<file path="src/rtl/sync_dest_split9.sv">
// 1-to-N destination splitter: one input word per cycle is steered by i_dest into a
// 1-entry buffer per output port, with broadcast and counted drop of out-of-range words.
module sync_dest_split9 #(
    parameter int unsigned DATA_WIDTH = 12,
    parameter int unsigned NUM_PORTS  = 9,
    parameter int unsigned DEST_WIDTH = 4
) (
    input  logic                            clk,
    input  logic                            rstn,
    input  logic                            i_drive,
    input  logic [DATA_WIDTH-1:0]           i_data,
    input  logic [DEST_WIDTH-1:0]           i_dest,
    output logic                            o_free,
    output logic [NUM_PORTS-1:0]            o_driveNext,
    output logic [NUM_PORTS*DATA_WIDTH-1:0] o_data,
    input  logic [NUM_PORTS-1:0]            i_freeNext,
    output logic                            o_drop,
    output logic [7:0]                      o_drop_cnt
);

    localparam logic [DEST_WIDTH-1:0] DestBcast   = '1;
    localparam logic [DEST_WIDTH-1:0] NumPortsDst = DEST_WIDTH'(NUM_PORTS);

    logic [NUM_PORTS-1:0]  valid_q, valid_d;
    logic [DATA_WIDTH-1:0] data_q [NUM_PORTS];
    logic [DATA_WIDTH-1:0] data_d [NUM_PORTS];
    logic                  drop_q, drop_d;
    logic [7:0]            drop_cnt_q, drop_cnt_d;

    logic                  dest_bcast;
    logic                  dest_hit;
    logic [NUM_PORTS-1:0]  dest_onehot;
    logic [NUM_PORTS-1:0]  avail;
    logic [NUM_PORTS-1:0]  load_en;
    logic                  accept;

    // Purely combinational decode; all-ones is broadcast even when NUM_PORTS is 15.
    always_comb begin
        dest_bcast  = (i_dest == DestBcast);
        dest_hit    = !dest_bcast && (i_dest < NumPortsDst);
        dest_onehot = '0;
        for (int k = 0; k < int'(NUM_PORTS); k++) begin
            dest_onehot[k] = dest_hit && (i_dest == DEST_WIDTH'(k));
        end
    end

    // A port may be refilled on the same edge that drains it.
    assign avail = ~valid_q | i_freeNext;

    always_comb begin
        if (dest_bcast) begin
            o_free = &avail;
        end else if (dest_hit) begin
            o_free = |(dest_onehot & avail);
        end else begin
            o_free = 1'b1;
        end
    end

    assign accept = i_drive & o_free;

    always_comb begin
        load_en = '0;
        if (accept) begin
            load_en = dest_bcast ? {NUM_PORTS{1'b1}} : dest_onehot;
        end
    end

    always_comb begin
        valid_d = load_en | (valid_q & ~i_freeNext);
        for (int k = 0; k < int'(NUM_PORTS); k++) begin
            data_d[k] = load_en[k] ? i_data : data_q[k];
        end
    end

    always_comb begin
        drop_d     = accept && !dest_bcast && !dest_hit;
        drop_cnt_d = drop_cnt_q;
        if (drop_d && (drop_cnt_q != 8'hFF)) begin
            drop_cnt_d = drop_cnt_q + 8'd1;
        end
    end

    always_ff @(posedge clk) begin
        if (!rstn) begin
            valid_q    <= '0;
            drop_q     <= 1'b0;
            drop_cnt_q <= '0;
            for (int k = 0; k < int'(NUM_PORTS); k++) begin
                data_q[k] <= '0;
            end
        end else begin
            valid_q    <= valid_d;
            drop_q     <= drop_d;
            drop_cnt_q <= drop_cnt_d;
            for (int k = 0; k < int'(NUM_PORTS); k++) begin
                data_q[k] <= data_d[k];
            end
        end
    end

    assign o_driveNext = valid_q;
    assign o_drop      = drop_q;
    assign o_drop_cnt  = drop_cnt_q;

    for (genvar g = 0; g < int'(NUM_PORTS); g++) begin : g_port_data
        assign o_data[g*DATA_WIDTH +: DATA_WIDTH] = data_q[g];
    end

endmodule

</file>
<file path="config.mk">
export PLATFORM = asap7
export DESIGN_NAME = sync_dest_split9
export DESIGN_NICKNAME = d
export VERILOG_FILES = /design/src/rtl/sync_dest_split9.sv
export SDC_FILE = /design/constraint.sdc
export NUM_CORES = 1
export LEC_CHECK = 0
export BUFFER_PORTS_ARGS = -buffer_cell BUFx2_ASAP7_75t_R
export CAP_MARGIN = 5
export CORE_ASPECT_RATIO = 1.25
export CORE_UTILIZATION = 59
export CORNER = TC
export CTS_CLUSTER_DIAMETER = 5
export DETAILED_ROUTE_END_ITERATION = 10
export PLACE_DENSITY = 0.91
export REMOVE_ABC_BUFFERS = 1
export SLEW_MARGIN = 10
export SYNTH_ARGS = -nofsm -noshare
export SYNTH_HDL_FRONTEND = slang
export SYNTH_SLANG_ARGS = --single-unit
</file>
<file path="constraint.sdc">
# times in ps, capacitances in fF
create_clock -name clk -period 566 [get_ports clk]
set_input_delay 113.2 -clock clk [delete_from_list [all_inputs] [get_ports clk]]
set_output_delay 113.2 -clock clk [all_outputs]
set_load 5 [all_outputs]
</file>
After elaboration in Yosys (flattened, before gate mapping)
Memories as Yosys holds them, arrays and structs flattened.
Index checks and enable logic that the tools add are counted.
- flip-flop bits (word level): 18
- bits in writable memories: 108
- bits of input ports: 28
- output and inout port bits: 127
- word-level logic and storage cells: 74
- memories: 1
- add/sub/neg operators: 1
- magnitude comparators: 1
- equality and inequality tests: 10
- mux-type cells: 24
- bitwise gates (word level): 16
- reduce and logical (&&, ||, !) cells: 18
- memories (memory ; words ; bits a word ; rd ports ; clocked after memory_dff ; wr ports ; RTL line ; RTL):
    data_q ; 9 ; 12 ; 9 ; 0 ; 9 ; 25 ; logic [DATA_WIDTH-1:0] data_q [NUM_PORTS];
- operators by type and width (cell ; count):
    2-to-1 mux 12 bit ; 18
    AND 9 bit ; 2
    2-to-1 mux 9 bit ; 2
    NOT 9 bit ; 2
    OR 9 bit ; 2
    equality test 4 x 3 -> 1 bit, second input constant ; 4
    logical AND 1 bit ; 13
    OR 1 bit ; 9
    AND reduction 9 bit ; 1
    OR reduction 9 bit ; 1
    adder 8 x 1 -> 8 bit, second input constant ; 1
    equality test 4 x 2 -> 1 bit, second input constant ; 2
    equality test 4 bit, second input constant ; 2
    != test 8 bit, second input constant ; 1
    equality test 4 x 1 -> 1 bit, second input constant ; 1
    zero test 4 bit ; 1
    less-than comparator 4 bit, second input constant ; 1
    2-to-1 mux 1 bit ; 4
    zero test 1 bit ; 2
    AND 1 bit ; 1

Longest topological paths before layout
Gate-level depths: netlist of the first run.
- word-level depth: 12
- mapped depth: 9
- gate-level depth less buffers: 6

Worst setup path after synthesis of the first run
Ideal clock, no wire load.
- path kind: input -> output
- from: input port i_freeNext[5]
- to: output port o_free
- arrival: 348.5 ps
- data required time: 452.8 ps
- setup slack: 104.3 ps
- stages: 8
- path buffers: 3
- path through: OR2x2 -> AND5x1 -> OR4x1 -> OR4x1 -> BUFx6f -> BUFx4f -> BUFx3 -> AND2x2
- longest elaborated chain between the ends: 5
- elaborated cells on any way between the ends: 6
- classes of those cells: mux (2); bitwise (2); reduce/logical (2)
- RTL lines (element ; RTL line ; RTL):
    start: declaration ; 16 ; input logic [NUM_PORTS-1:0] i_freeNext,
    OR 9 bit * ; 48 ; assign avail = ~valid_q | i_freeNext;
    AND 9 bit ; 54 ; o_free = |(dest_onehot & avail);
    OR reduction 9 bit ; 54 ;
    2-to-1 mux 1 bit ; 53 ; end else if (dest_hit) begin
    2-to-1 mux 1 bit * ; 51 ; if (dest_bcast) begin
    end: declaration ; 13 ; output logic o_free,
Every way passes the cells marked *; elsewhere a longest branch is shown, timed or not.

Worst setup path after layout of the first run
- from: input port i_dest[2]
- to: output port o_free
- longest elaborated chain between the ends: 8
- elaborated cells on any way between the ends: 26
- classes of those cells: order compare (1); eq/ne (9); mux (2); bitwise (1); reduce/logical (13)
- RTL lines (element ; RTL line ; RTL):
    start: declaration ; 12 ; input logic [DEST_WIDTH-1:0] i_dest,
    branches (longest 7 deep; another with less-than comparator 4 bit) ; -- ;
    2-to-1 mux 1 bit * ; 51 ;
Mark *: on every way between the ends.

==> metrics.log, run 1 <==
[metrics] outcome: finished, final reports clean
[metrics] number of rows created at floorplan: 48
[metrics] portion of total power attributed to the clock network: 46.6%
[metrics] clock period minus worst slack: ~470 ps
[metrics] starting utilization of the core area: between 60% and 70%
[metrics] sum of net half-perimeters after detailed placement: 1380 um
[metrics] buffers from clock root to sink, at most: 2
[metrics] Hold Violations, Final: 0
[metrics] combinational fraction of design power: about an eighth
[metrics] largest net degree at the start of global routing: between 100 and 150
[metrics] final-layout fill cell count: ~660
[metrics] clock sinks: between 100 and 150
[metrics] cell with the largest stage delay on the worst path: AO21x2
[metrics] crit share post-route: roughly 82%
[metrics] sum of buffers and inverters on the critical path: 3
[metrics] kind of path behind the tightest hold check: in -> reg
[metrics] Post-Place Cells: around 870
[metrics] vias in the first global route: between 6000 and 7000
[metrics] number of port buffers: ~150
[metrics] GRT Total Usage: 12.1%
[metrics] count of unique library cells instantiated by Yosys: 28
[metrics] Yosys Warn Count: 2
[metrics] crit-path most repeated cell: BUFx2
[metrics] cell area reported after detailed placement: just over 90 um^2
[metrics] sort of element at the end of the critical path: output pin
[metrics] Sequential Area: 36.7 um^2
[metrics] Std-Cell Core Area: 137 um^2
[metrics] overall die area: 193 um^2
[metrics] headroom to the max-slew limit: ~29%
[metrics] leakage: just over 100 nW
[metrics] total routed wirelength: between 1500 and 2000 um
[metrics] global-route congestion overflow total: 0
[metrics] area of combinational cells with multiple inputs: roughly 35 um^2
[metrics] Top delay family on crit path: simple AND/OR/NAND/NOR gates
[metrics] cell type contributing the most total cell area after synthesis: DFFHQNx1
[metrics] unrepaired setup endpoints after global routing: false
[metrics] most frequent cells after synthesis: 147 x INVx1, 126 x DFFHQNx1, 112 x OA211x2
[metrics] drt drc: 0
[metrics] cell types with the largest area share after synthesis: DFFHQNx1 44%, OA211x2 16%, AO21x1 9.1%
[metrics] post-synthesis average cell area: ~0.12 um^2
[metrics] Fmax achieved: about 2100 MHz
[metrics] clock buffers created by TritonCTS: 17
[metrics] register share of total power: 40.3%
[metrics] switching component of the power: 178 uW
[metrics] MaxCap Viol Count: 0
[metrics] power density over the cells: ~7100 mW/mm^2
[metrics] average vias per placed instance: 7.41
[metrics] most frequently used cell type in the post-synthesis netlist: INVx1
[metrics] Clock H-tree levels: 4
[metrics] share of the yosys chip area belonging to registers: ~44%
[metrics] I/O pin count: 155
[metrics] clk root buf: BUFx4
[metrics] type of origin of the critical path: input pin
[metrics] Peak supply drop: approximately 3.3 mV
[metrics] Detailed Routing Iterations Pass 1: 4
[metrics] number of failing setup endpoints in the final timing report: 0
[metrics] wire length of the first global-routing pass: slightly below 3000 um
[metrics] number of buffers inserted for hold repair after clock tree synthesis: 0
[metrics] Die Ht: about 15 um
[metrics] Die Wd: around 13 um
[metrics] main flop type after synthesis: DFFHQNx1
[metrics] via total after detailed routing: 6673
[metrics] Worst-Skew Late Latency: ~84 ps
[metrics] 1st-iter DRT viols: roughly 260
[metrics] Worst-Margin Slew: 229 ps
[metrics] post-route non-filler standard cell count: 900
[metrics] chain of cells forming the critical path: BUFx2 -> AND4x1 -> INVx1 -> AO21x2 -> AND2x2 -> BUFx2
[metrics] cell-internal power: between 500 and 600 uW
[metrics] Post-CTS Setup Bufs: 0
[metrics] clock-pin transition on the worst setup and hold timing paths: 15 ps
[metrics] routability-driven placement congestion ratio: between 0.5 and 0.6
[metrics] fraction of registers with async set or reset after synthesis: 0%
[metrics] number of inserted diodes: 0
[metrics] synthesis-to-layout area growth: 18.5%
[metrics] count of pins over their slew limit: 0
[metrics] worst path arrival time: around 350 ps
[metrics] critical path type: in -> out
[metrics] top-area cell type share of the netlist area: between 40% and 50%
[metrics] clk_skew: between 6 and 7 ps
[metrics] required time reported for the critical path endpoint: approximately 450 ps
[metrics] fraction of final layout cells sized beyond drive strength 1: between 40% and 50%
[metrics] fin nets: between 800 and 900
[metrics] Cells after Synth: 670
[metrics] share of total power consumed by net switching: 25.5%
[metrics] remaining antenna violation count after routing: 0
[metrics] Seq cells post-synth: roughly 130
[metrics] CP max FO: 34
[metrics] cells resized by post-CTS repair: 0
[metrics] summed area of non-filler cells in the final layout: between 90 and 100 um^2
[metrics] summed instance area of the synthesized netlist: roughly 83 um^2
[metrics] TritonCTS clock tree: done
[metrics] Critical Path Max Stage Delay: approximately 63 ps
[metrics] routed wirelength normalized by instance count: 2.19 um
[cells in the final DEF (no fill, tap or decap), drive strengths merged]
cell | synthesis | routed
BUF | 55 | 181
INV | 147 | 155
DFFHQN | 126 | 126
OA211 | 112 | 112
AO21 | 88 | 88
AND4 | 38 | 38
NAND2 | 33 | 33
OR2 | 10 | 10
AND3 | 10 | 10
AOI21 | 8 | 8
OA21 | 7 | 7
NOR2 | 7 | 7
AND2 | 6 | 6
OR4 | 5 | 5
OR3 | 5 | 5
OAI21 | 4 | 4
AND5 | 3 | 3
XNOR2 | 3 | 3
OA22 | 1 | 1
NAND3 | 1 | 1
OR5 | 1 | 1
[layout make-up]
class | count | share of cell area (%)
multi-input combinational | 342 | 35.6
sequential | 126 | 37.2
clock buffer | 24 | 5.49
inverter | 147 | 6.50
tap | 96 | 2.83
clock inverter | 8 | 0.723
timing repair buffer | 157 | 11.7
[state kept, by name, indices dropped and copies added, names as in the netlist]
signal       count
o_drop           1
o_drop_cnt       8
o_driveNext      9
data_q         108
[cell families (layout without fill, tap and decap cells)]
| kind of cell | after synthesis | after routing | synth area share, % |
|---|---|---|---|
| flip-flops | 126 | 126 | 44.0 |
| AO/OA/AOI/OAI | 220 | 220 | 27.6 |
| AND/OR/NAND/NOR | 119 | 119 | 14.0 |
| XOR/XNOR | 3 | 3 | 0.577 |
| buffers and inverters | 202 | 336 | 13.8 |
[worst register-to-register path: stages (launching register included)]
cell	delay (ps)
DFFHQNx1	52
OR2x2	33
AND5x1	30
OR4x1	38
OR4x1	45
BUFx10	38
NAND2x2	102
OA211x2	47
[power by group through the flow]
| stage | Combinational (mW) | Sequential (mW) | Clock (mW) |
|---|---|---|---|
| after global placement | 0.0891 | 0.290 | 0 |
| after floorplan | 0.0610 | 0.290 | 0 |
| after global routing | 0.0945 | 0.282 | 0.334 |
| final | 0.0913 | 0.282 | 0.326 |
| after CTS | 0.0908 | 0.282 | 0.325 |
| after detailed placement | 0.0905 | 0.290 | 0 |
[worst paths after layout]
kind,from,endpoint,slack [ps],cells after the start
max,i_dest[2],o_free,101,6
min,i_freeNext[4],o_driveNext[4],62,3
max reg2reg,o_driveNext[5],data_q[0][51],165,7
min reg2reg,o_drop_cnt[0],o_drop_cnt[0],71,1
[per-stage QoR]
step	TNS, ps	util (%)	power, mW	hold slack [ps]	setup WS [ps]
CTS	0	72.1	0.698	61.2	105
global placement	0	67.6	0.379	70.4	101
floorplan	-16964	-	0.351	67.4	-184
detailed placement	0	67.6	0.380	70.9	93.3
finish	0	72.1	0.699	62.1	101
global route	0	72.1	0.710	58.5	93.8
[layer usage]
layer	wire length [um]	global-route usage [%]
M7	0	0
M5	99	4.48
M6	0	0
M4	239	4.14
M2	630	24.5
M3	1000	25.7
(Power assumes the default switching activity.)
==> run 2: changes to the inputs <==
CORE_UTILIZATION = 49   (was 59)
PLACE_DENSITY = 0.82   (was 0.91)
clock period = 380 ps   (was 566 ps; I/O delays follow)
==> run 2 against run 1 <==
Compared with the run above:
- the run now ends with negative setup slack unresolved
- sequential share of layout area shrank 1.4 points
- global-route usage fell by 1.5 points
- combinational power increased by 60%
==> metrics.log, run 2 (same netlist as run 1, synthesis figures left out) <==
[metrics] outcome: complete, but fails checks
[metrics] violated checks: negative setup slack
[metrics] global-route congestion overflow total: 0 (unchanged)
[metrics] number of failing setup endpoints in the final timing report: 1 (+1)
[metrics] headroom to the max-slew limit: 61.6% (+33 points)
[metrics] Critical Path Max Stage Delay: 63 ps (about the same)
[metrics] leading cell type in the layout, fill and taps excluded: BUFx2
[metrics] max FFs per register: 108 (unchanged)
[metrics] number of instances on the worst hold path: 3 (unchanged)
[metrics] MaxCap Viol Count: 0 (unchanged)
[metrics] sum of net half-perimeters after detailed placement: 1410 um (+2.4%)
[metrics] register share of total power: 40.4% (about the same)
[metrics] cell count along the critical path: 6 (unchanged)
[metrics] via total after detailed routing: 6663 (-0.15%)
[metrics] final-layout fill cell count: 887 (+34%)
[metrics] clock buffers created by TritonCTS: 17 (unchanged)
[metrics] fin nets: 857 (+4.6%)
[metrics] CP max FO: 4 (-88%)
[metrics] number of port buffers: 154 (unchanged)
[metrics] overall die area: 227 um^2 (+17%)
[metrics] chain of cells forming the critical path: OR2x2 -> AND4x1 -> OR4x1 -> OR4x1 -> AND2x2 -> BUFx6f
[metrics] type of origin of the critical path: register
[metrics] worst-case setup slack after placement: -12.2 ps (-105 ps)
[metrics] share of total power consumed by net switching: 25.6% (+0.13 points)
[metrics] drt drc: 0 (unchanged)
[metrics] critical path type: reg -> out
[metrics] sum of buffers and inverters on the critical path: 1 (-2)
[metrics] Std-Cell Core Area: 166 um^2 (+21%)
[metrics] Top delay family on crit path: simple AND/OR/NAND/NOR gates
[metrics] I/O pin count: 155 (unchanged)
[metrics] vias in the first global route: 5978 (-2.0%)
[metrics] clk_skew: 12.6 ps (+6.15 ps)
[metrics] combinational fraction of design power: 14.0% (+0.9 points)
[metrics] internal reg-to-reg setup slack: 24 ps (-141 ps)
[metrics] wire length of the first global-routing pass: 3010 um (+1.3%)
[metrics] buffers from clock root to sink, at most: 2 (unchanged)
[metrics] number of rows created at floorplan: 53 (+10%)
[metrics] crit-path most repeated cell: OR4x1
[metrics] synthesis-to-layout area growth: 23.2%
[metrics] Hold Violations, Final: 0 (unchanged)
[metrics] Peak supply drop: 4.43 mV (+32%)
[metrics] Worst-Skew Late Latency: 90 ps (+6 ps)
[metrics] number of inserted diodes: 0 (unchanged)
[metrics] Fmax achieved: around 2500 MHz
[metrics] required time reported for the critical path endpoint: 304 ps (-149 ps)
[metrics] remaining antenna violation count after routing: 0 (unchanged)
[metrics] TritonCTS clock tree: done
[metrics] Detailed Routing Iterations Pass 1: 4 (unchanged)
[metrics] routability-driven placement congestion ratio: 0.589 (about the same)
[metrics] average vias per placed instance: 7.04 (-5.1%)
[metrics] worst path arrival time: 317 ps (-35 ps)
[metrics] switching component of the power: 266 uW (+49%)
[metrics] clock-pin transition on the worst setup and hold timing paths: 15 ps (about the same)
[metrics] register ranked first by flip-flop count: data_q
[metrics] portion of total power attributed to the clock network: 45.6% (-1.0 points)
[metrics] sort of element at the end of the critical path: output pin
[metrics] 1st-iter DRT viols: 185 (-27%)
[metrics] count of pins over their slew limit: 0 (unchanged)
[metrics] most frequent cells in the layout: 153 x BUFx2, 147 x INVx1, 126 x DFFHQNx1
[metrics] number of cells traversed by the worst register-to-register path: 9 (+2)
[metrics] kind of path behind the tightest hold check: in -> reg
[metrics] Worst-Margin Slew: 123 ps (-106 ps)
[metrics] leakage: 109 nW (+5.9%)
[metrics] largest net degree at the start of global routing: 51 (-56%)
[metrics] power density over the cells: 10100 mW/mm^2 (+43%)
[metrics] clock period minus worst slack: 393 ps
[metrics] clk root buf: BUFx4
[metrics] clock sinks: 126 (unchanged)
[metrics] GRT Total Usage: 10.6% (-1.5 points)
[metrics] Clock H-tree levels: 4 (unchanged)
[metrics] fraction of final layout cells sized beyond drive strength 1: 44.5% (+2.6 points)
[metrics] cell with the largest stage delay on the worst path: DFFHQNx1
[metrics] Core Util, Final: 61.9% (-10 points)
[metrics] crit share post-route: 103%
[metrics] routed wirelength normalized by instance count: 2.12 um (-3.3%)
[metrics] worst setup margin: -12.8 ps (-114 ps)
[metrics] unrepaired setup endpoints after global routing: true
[metrics] cell-internal power: 773 uW (+48%)
[metrics] Die Ht: 16.6 um (+8.5%)
[metrics] Die Wd: 13.7 um (+8.2%)
[metrics] total routed wirelength: 2010 um (+1.7%)
[metrics] starting utilization of the core area: 50.2% (-11 points)
-- run 2: cell types whose count changed in the layout (fill, tap and decap cells not counted), sizes merged --
cell / change
CKINVDC: +1
INV: -1
BUF: +37
-- run 2: tightest hold or removal path, delay by kind of cell --
family / cells / cell delay (ps)
compound gates: 1 / 10
simple gates: 1 / 19
buf+inv: 1 / 13
-- run 2: layout make-up --
class                           instances  area (um^2)  share of cell area [%]
Sequential cell                       126         36.7                    35.7
Clock buffer                           23         5.21                    5.06
Timing Repair Buffer                  195         15.2                    14.8
Inverter                              147         6.43                    6.25
Tap cell                              106         3.09                    3.01
Multi-Input combinational cell        342         35.2                    34.2
Clock inverter                          8        0.933                   0.908
-- run 2: what timing repair did --
item	in CTS	in global routing
setup buffers	6	1
gates resized for setup	3	0
pin swaps	4	2
hold buffers	0	0
setup endpoints to repair	1	1
-- run 2: power by group through the flow --
stage	registers (mW)	clock network [mW]	logic, mW
after floorplan	0.431	0	0.0909
after global placement	0.432	0	0.143
after detailed placement	0.432	0	0.144
after CTS	0.420	0.475	0.146
after global routing	0.419	0.488	0.151
final	0.419	0.474	0.146
-- run 2: path summary, 6_finish.rpt --
path | endpoint | start
setup / recovery | o_free | o_driveNext[2]
hold / removal | o_driveNext[7] | i_freeNext[7]
setup reg to reg | data_q[0][67] | o_driveNext[2]
hold reg to reg | o_drop_cnt[7] | o_drop_cnt[7]
-- run 2: metrics by stage --
step                      instances  TNS, ps  hold slack, ps  instance area, um^2  power (mW)
after global placement          909    -88.7            69.5                 96.0       0.575
final                           947    -12.8            16.0                  103        1.04
after floorplan                 615   -34485            67.4                 78.3       0.522
after global routing            947    -20.9            13.8                  103        1.06
after detailed placement        909     -145            69.8                 96.0       0.575
after CTS                       946    -7.93            20.6                  103        1.04
-- run 2: per-layer routing --
metal / wire length (um) / share of wire [%] / GRT usage, %
M7: 0 / 0 / 0
M5: 105 / 5.2 / 4.42
M2: 681 / 34 / 21.9
M6: 0 / 0 / 0
M3: 1010 / 50 / 21.7
M4: 210 / 10 / 4.01
==> run 3: changes to the inputs <==
--- a/config.mk
+++ b/config.mk
@@ -11,4 +11,5 @@
 export CORE_UTILIZATION = 49
 export CORNER = TC
+export CTS_BUF_LIST = BUFx16f_ASAP7_75t_R
 export CTS_CLUSTER_DIAMETER = 5
 export DETAILED_ROUTE_END_ITERATION = 10
==> constraint.sdc (replaced) <==
# times in ps, capacitances in fF
create_clock -name clk -period 380 [get_ports clk]
set_input_delay 57 -clock clk [delete_from_list [all_inputs] [get_ports clk]]
set_output_delay 57 -clock clk [all_outputs]
set_load 5 [all_outputs]
==> run 3 against run 2 <==
Compared with the run above:
- the flow now finishes without violations
- combinational power is 3% lower
- critical path type unchanged
- first-iteration DRC count is 15% lower
- global-route usage up 0.22 points
- cell count decreased by 1.8%
- worst setup slack better by 24 ps
- core utilization fell by 0.20 points
- register-to-register slack worse by 9 ps
- maximum frequency is 6.6% higher
==> metrics.log, run 3 (same netlist as run 1, synthesis figures left out) <==
[metrics] outcome: finished, final reports clean
[metrics] CP max FO: 3 (-1)
[metrics] synthesis-to-layout area growth: 22.8%
[metrics] TritonCTS clock tree: done
[metrics] vias in the first global route: 5995 (+0.28%)
[metrics] clk_skew: 8.20 ps (-4.36 ps)
[metrics] cell with the largest stage delay on the worst path: DFFHQNx1
[metrics] number of inserted diodes: 0 (unchanged)
[metrics] Core Util, Final: 61.7% (-0.20 points)
[metrics] type of origin of the critical path: register
[metrics] sum of net half-perimeters after detailed placement: 1400 um (-0.31%)
[metrics] unrepaired setup endpoints after global routing: false
[metrics] max FFs per register: 108 (unchanged)
[metrics] sum of buffers and inverters on the critical path: 2 (+1)
[metrics] number of rows created at floorplan: 53 (unchanged)
[metrics] Std-Cell Core Area: 166 um^2 (unchanged)
[metrics] leading cell type in the layout, fill and taps excluded: BUFx2
[metrics] routed wirelength normalized by instance count: 2.19 um (+3.6%)
[metrics] sort of element at the end of the critical path: output pin
[metrics] largest net degree at the start of global routing: 59 (+16%)
[metrics] routability-driven placement congestion ratio: 0.574 (-2.5%)
[metrics] total routed wirelength: 2040 um (+1.7%)
[metrics] 1st-iter DRT viols: 158 (-15%)
[metrics] Fmax achieved: 2710 MHz (+6.6%)
[metrics] crit-path most repeated cell: OR4x1
[metrics] count of pins over their slew limit: 0 (unchanged)
[metrics] Detailed Routing Iterations Pass 1: 4 (unchanged)
[metrics] most frequent cells in the layout: 153 x BUFx2, 147 x INVx1, 126 x DFFHQNx1
[metrics] Worst-Skew Late Latency: 61 ps (-28 ps)
[metrics] starting utilization of the core area: 50.2% (unchanged)
[metrics] Worst-Margin Slew: 131 ps (+7.94 ps)
[metrics] average vias per placed instance: 7.12 (+1.2%)
[metrics] remaining antenna violation count after routing: 0 (unchanged)
[metrics] power density over the cells: 11100 mW/mm^2 (+9.5%)
[metrics] leakage: 109 nW (about the same)
[metrics] number of failing setup endpoints in the final timing report: 0 (-1)
[metrics] buffers from clock root to sink, at most: 2 (unchanged)
[metrics] clock buffers created by TritonCTS: 17 (unchanged)
[metrics] kind of path behind the tightest hold check: in -> reg
[metrics] required time reported for the critical path endpoint: 323 ps (+19 ps)
[metrics] Peak supply drop: 3.79 mV (-14%)
[metrics] fraction of final layout cells sized beyond drive strength 1: 43.4% (-1.0 points)
[metrics] fin nets: 840 (-2.0%)
[metrics] Die Ht: 16.6 um (unchanged)
[metrics] number of buffers inserted for hold repair after clock tree synthesis: 0 (unchanged)
[metrics] global-route congestion overflow total: 0 (unchanged)
[metrics] Clock H-tree levels: 4 (unchanged)
[metrics] GRT Total Usage: 10.9% (+0.22 points)
[metrics] via total after detailed routing: 6624 (-0.59%)
[metrics] I/O pin count: 155 (unchanged)
[metrics] drt drc: 0 (unchanged)
[metrics] Top delay family on crit path: simple AND/OR/NAND/NOR gates
[metrics] overall die area: 227 um^2 (unchanged)
[metrics] Die Wd: 13.7 um (unchanged)
[metrics] clock-pin transition on the worst setup and hold timing paths: 11 ps (-4 ps)
[metrics] critical path type: reg -> out
[metrics] headroom to the max-slew limit: 59.1% (-2.5 points)
[metrics] wire length of the first global-routing pass: 3080 um (+2.0%)
[metrics] chain of cells forming the critical path: OR2x2 -> AND5x1 -> OR4x1 -> OR4x1 -> BUFx6f -> AND2x2 -> BUFx3
[metrics] clk root buf: BUFx16f
[metrics] clock sinks: 126 (unchanged)
[metrics] clock period minus worst slack: 369 ps (-24.2 ps)
[metrics] Post-Route Hold Slack: 27.6 ps (+11.6 ps)
[metrics] Critical Path Max Stage Delay: 51 ps (-12 ps)
[metrics] crit share post-route: 97.0% (-6.4 points)
[metrics] number of port buffers: 154 (unchanged)
[metrics] register ranked first by flip-flop count: data_q
[metrics] worst path arrival time: 312 ps (-5 ps)
[metrics] Hold Violations, Final: 0 (unchanged)
[metrics] MaxCap Viol Count: 0 (unchanged)
[metrics] Final Total Pwr: 1.13 mW (+9.1%)
-- run 3: cell type report --
cell class | instances | area, um^2
Clock inverter | 11 | 0.919
Inverter | 147 | 6.43
Fill cell | 867 | 63.7
Clock buffer | 20 | 6.42
Multi-Input combinational cell | 342 | 35.2
Sequential cell | 126 | 36.7
Tap cell | 106 | 3.09
Timing Repair Buffer | 178 | 13.7
-- run 3: what timing repair did --
action,4_1_cts,5_1_grt
pin swaps,1,2
setup buffers,2,4
gates resized for setup,2,2
setup endpoints to repair,1,1
-- run 3: worst paths after layout --
path	startpoint	end	slack (ps)	depth (start not counted)
setup / recovery	o_driveNext[5]	o_free	11	7
hold / removal	i_freeNext[7]	o_driveNext[7]	28	3
setup reg to reg	o_driveNext[5]	data_q[0][66]	15	9
hold reg to reg	o_drop_cnt[7]	o_drop_cnt[7]	70	2
-- run 3: report_power, final --
part	internal (mW)	total, mW	switching (mW)
logic	0.0543	0.142	0.0879
clock network	0.371	0.570	0.199
registers	0.418	0.422	0.00444
total	0.843	1.13	0.291
-- run 3: metrics by stage --
step | worst slack, ps | TNS (ps) | area [um^2] | cells
2_1_floorplan | -285 | -32224 | 78.3 | 615
3_3_place_gp | 8.31 | 0 | 94.5 | 893
3_5_place_dp | 4.31 | 0 | 94.5 | 893
4_1_cts | 0.108 | 0 | 102 | 926
5_1_grt | 1.42 | 0 | 102 | 930
6_report | 11.4 | 0 | 102 | 930
-- run 3: routing by layer --
layer,routed length [um],vias up,track usage [%]
M2,713,3524,23.5
M7,0,-,0
M3,986,433,21.0
M1,-,2549,-
M5,115,0,4.67
M4,223,118,4.17
M6,0,0,0
-- run 3: worst reg2reg max path, stage by stage (launching register included) --
cell	delay [ps]
DFFHQNx1	51
OR2x2	31
AND5x1	27
OR4x1	36
OR4x1	44
BUFx6f	22
BUFx3	33
BUFx3	46
AO21x1	33
OA211x2	35
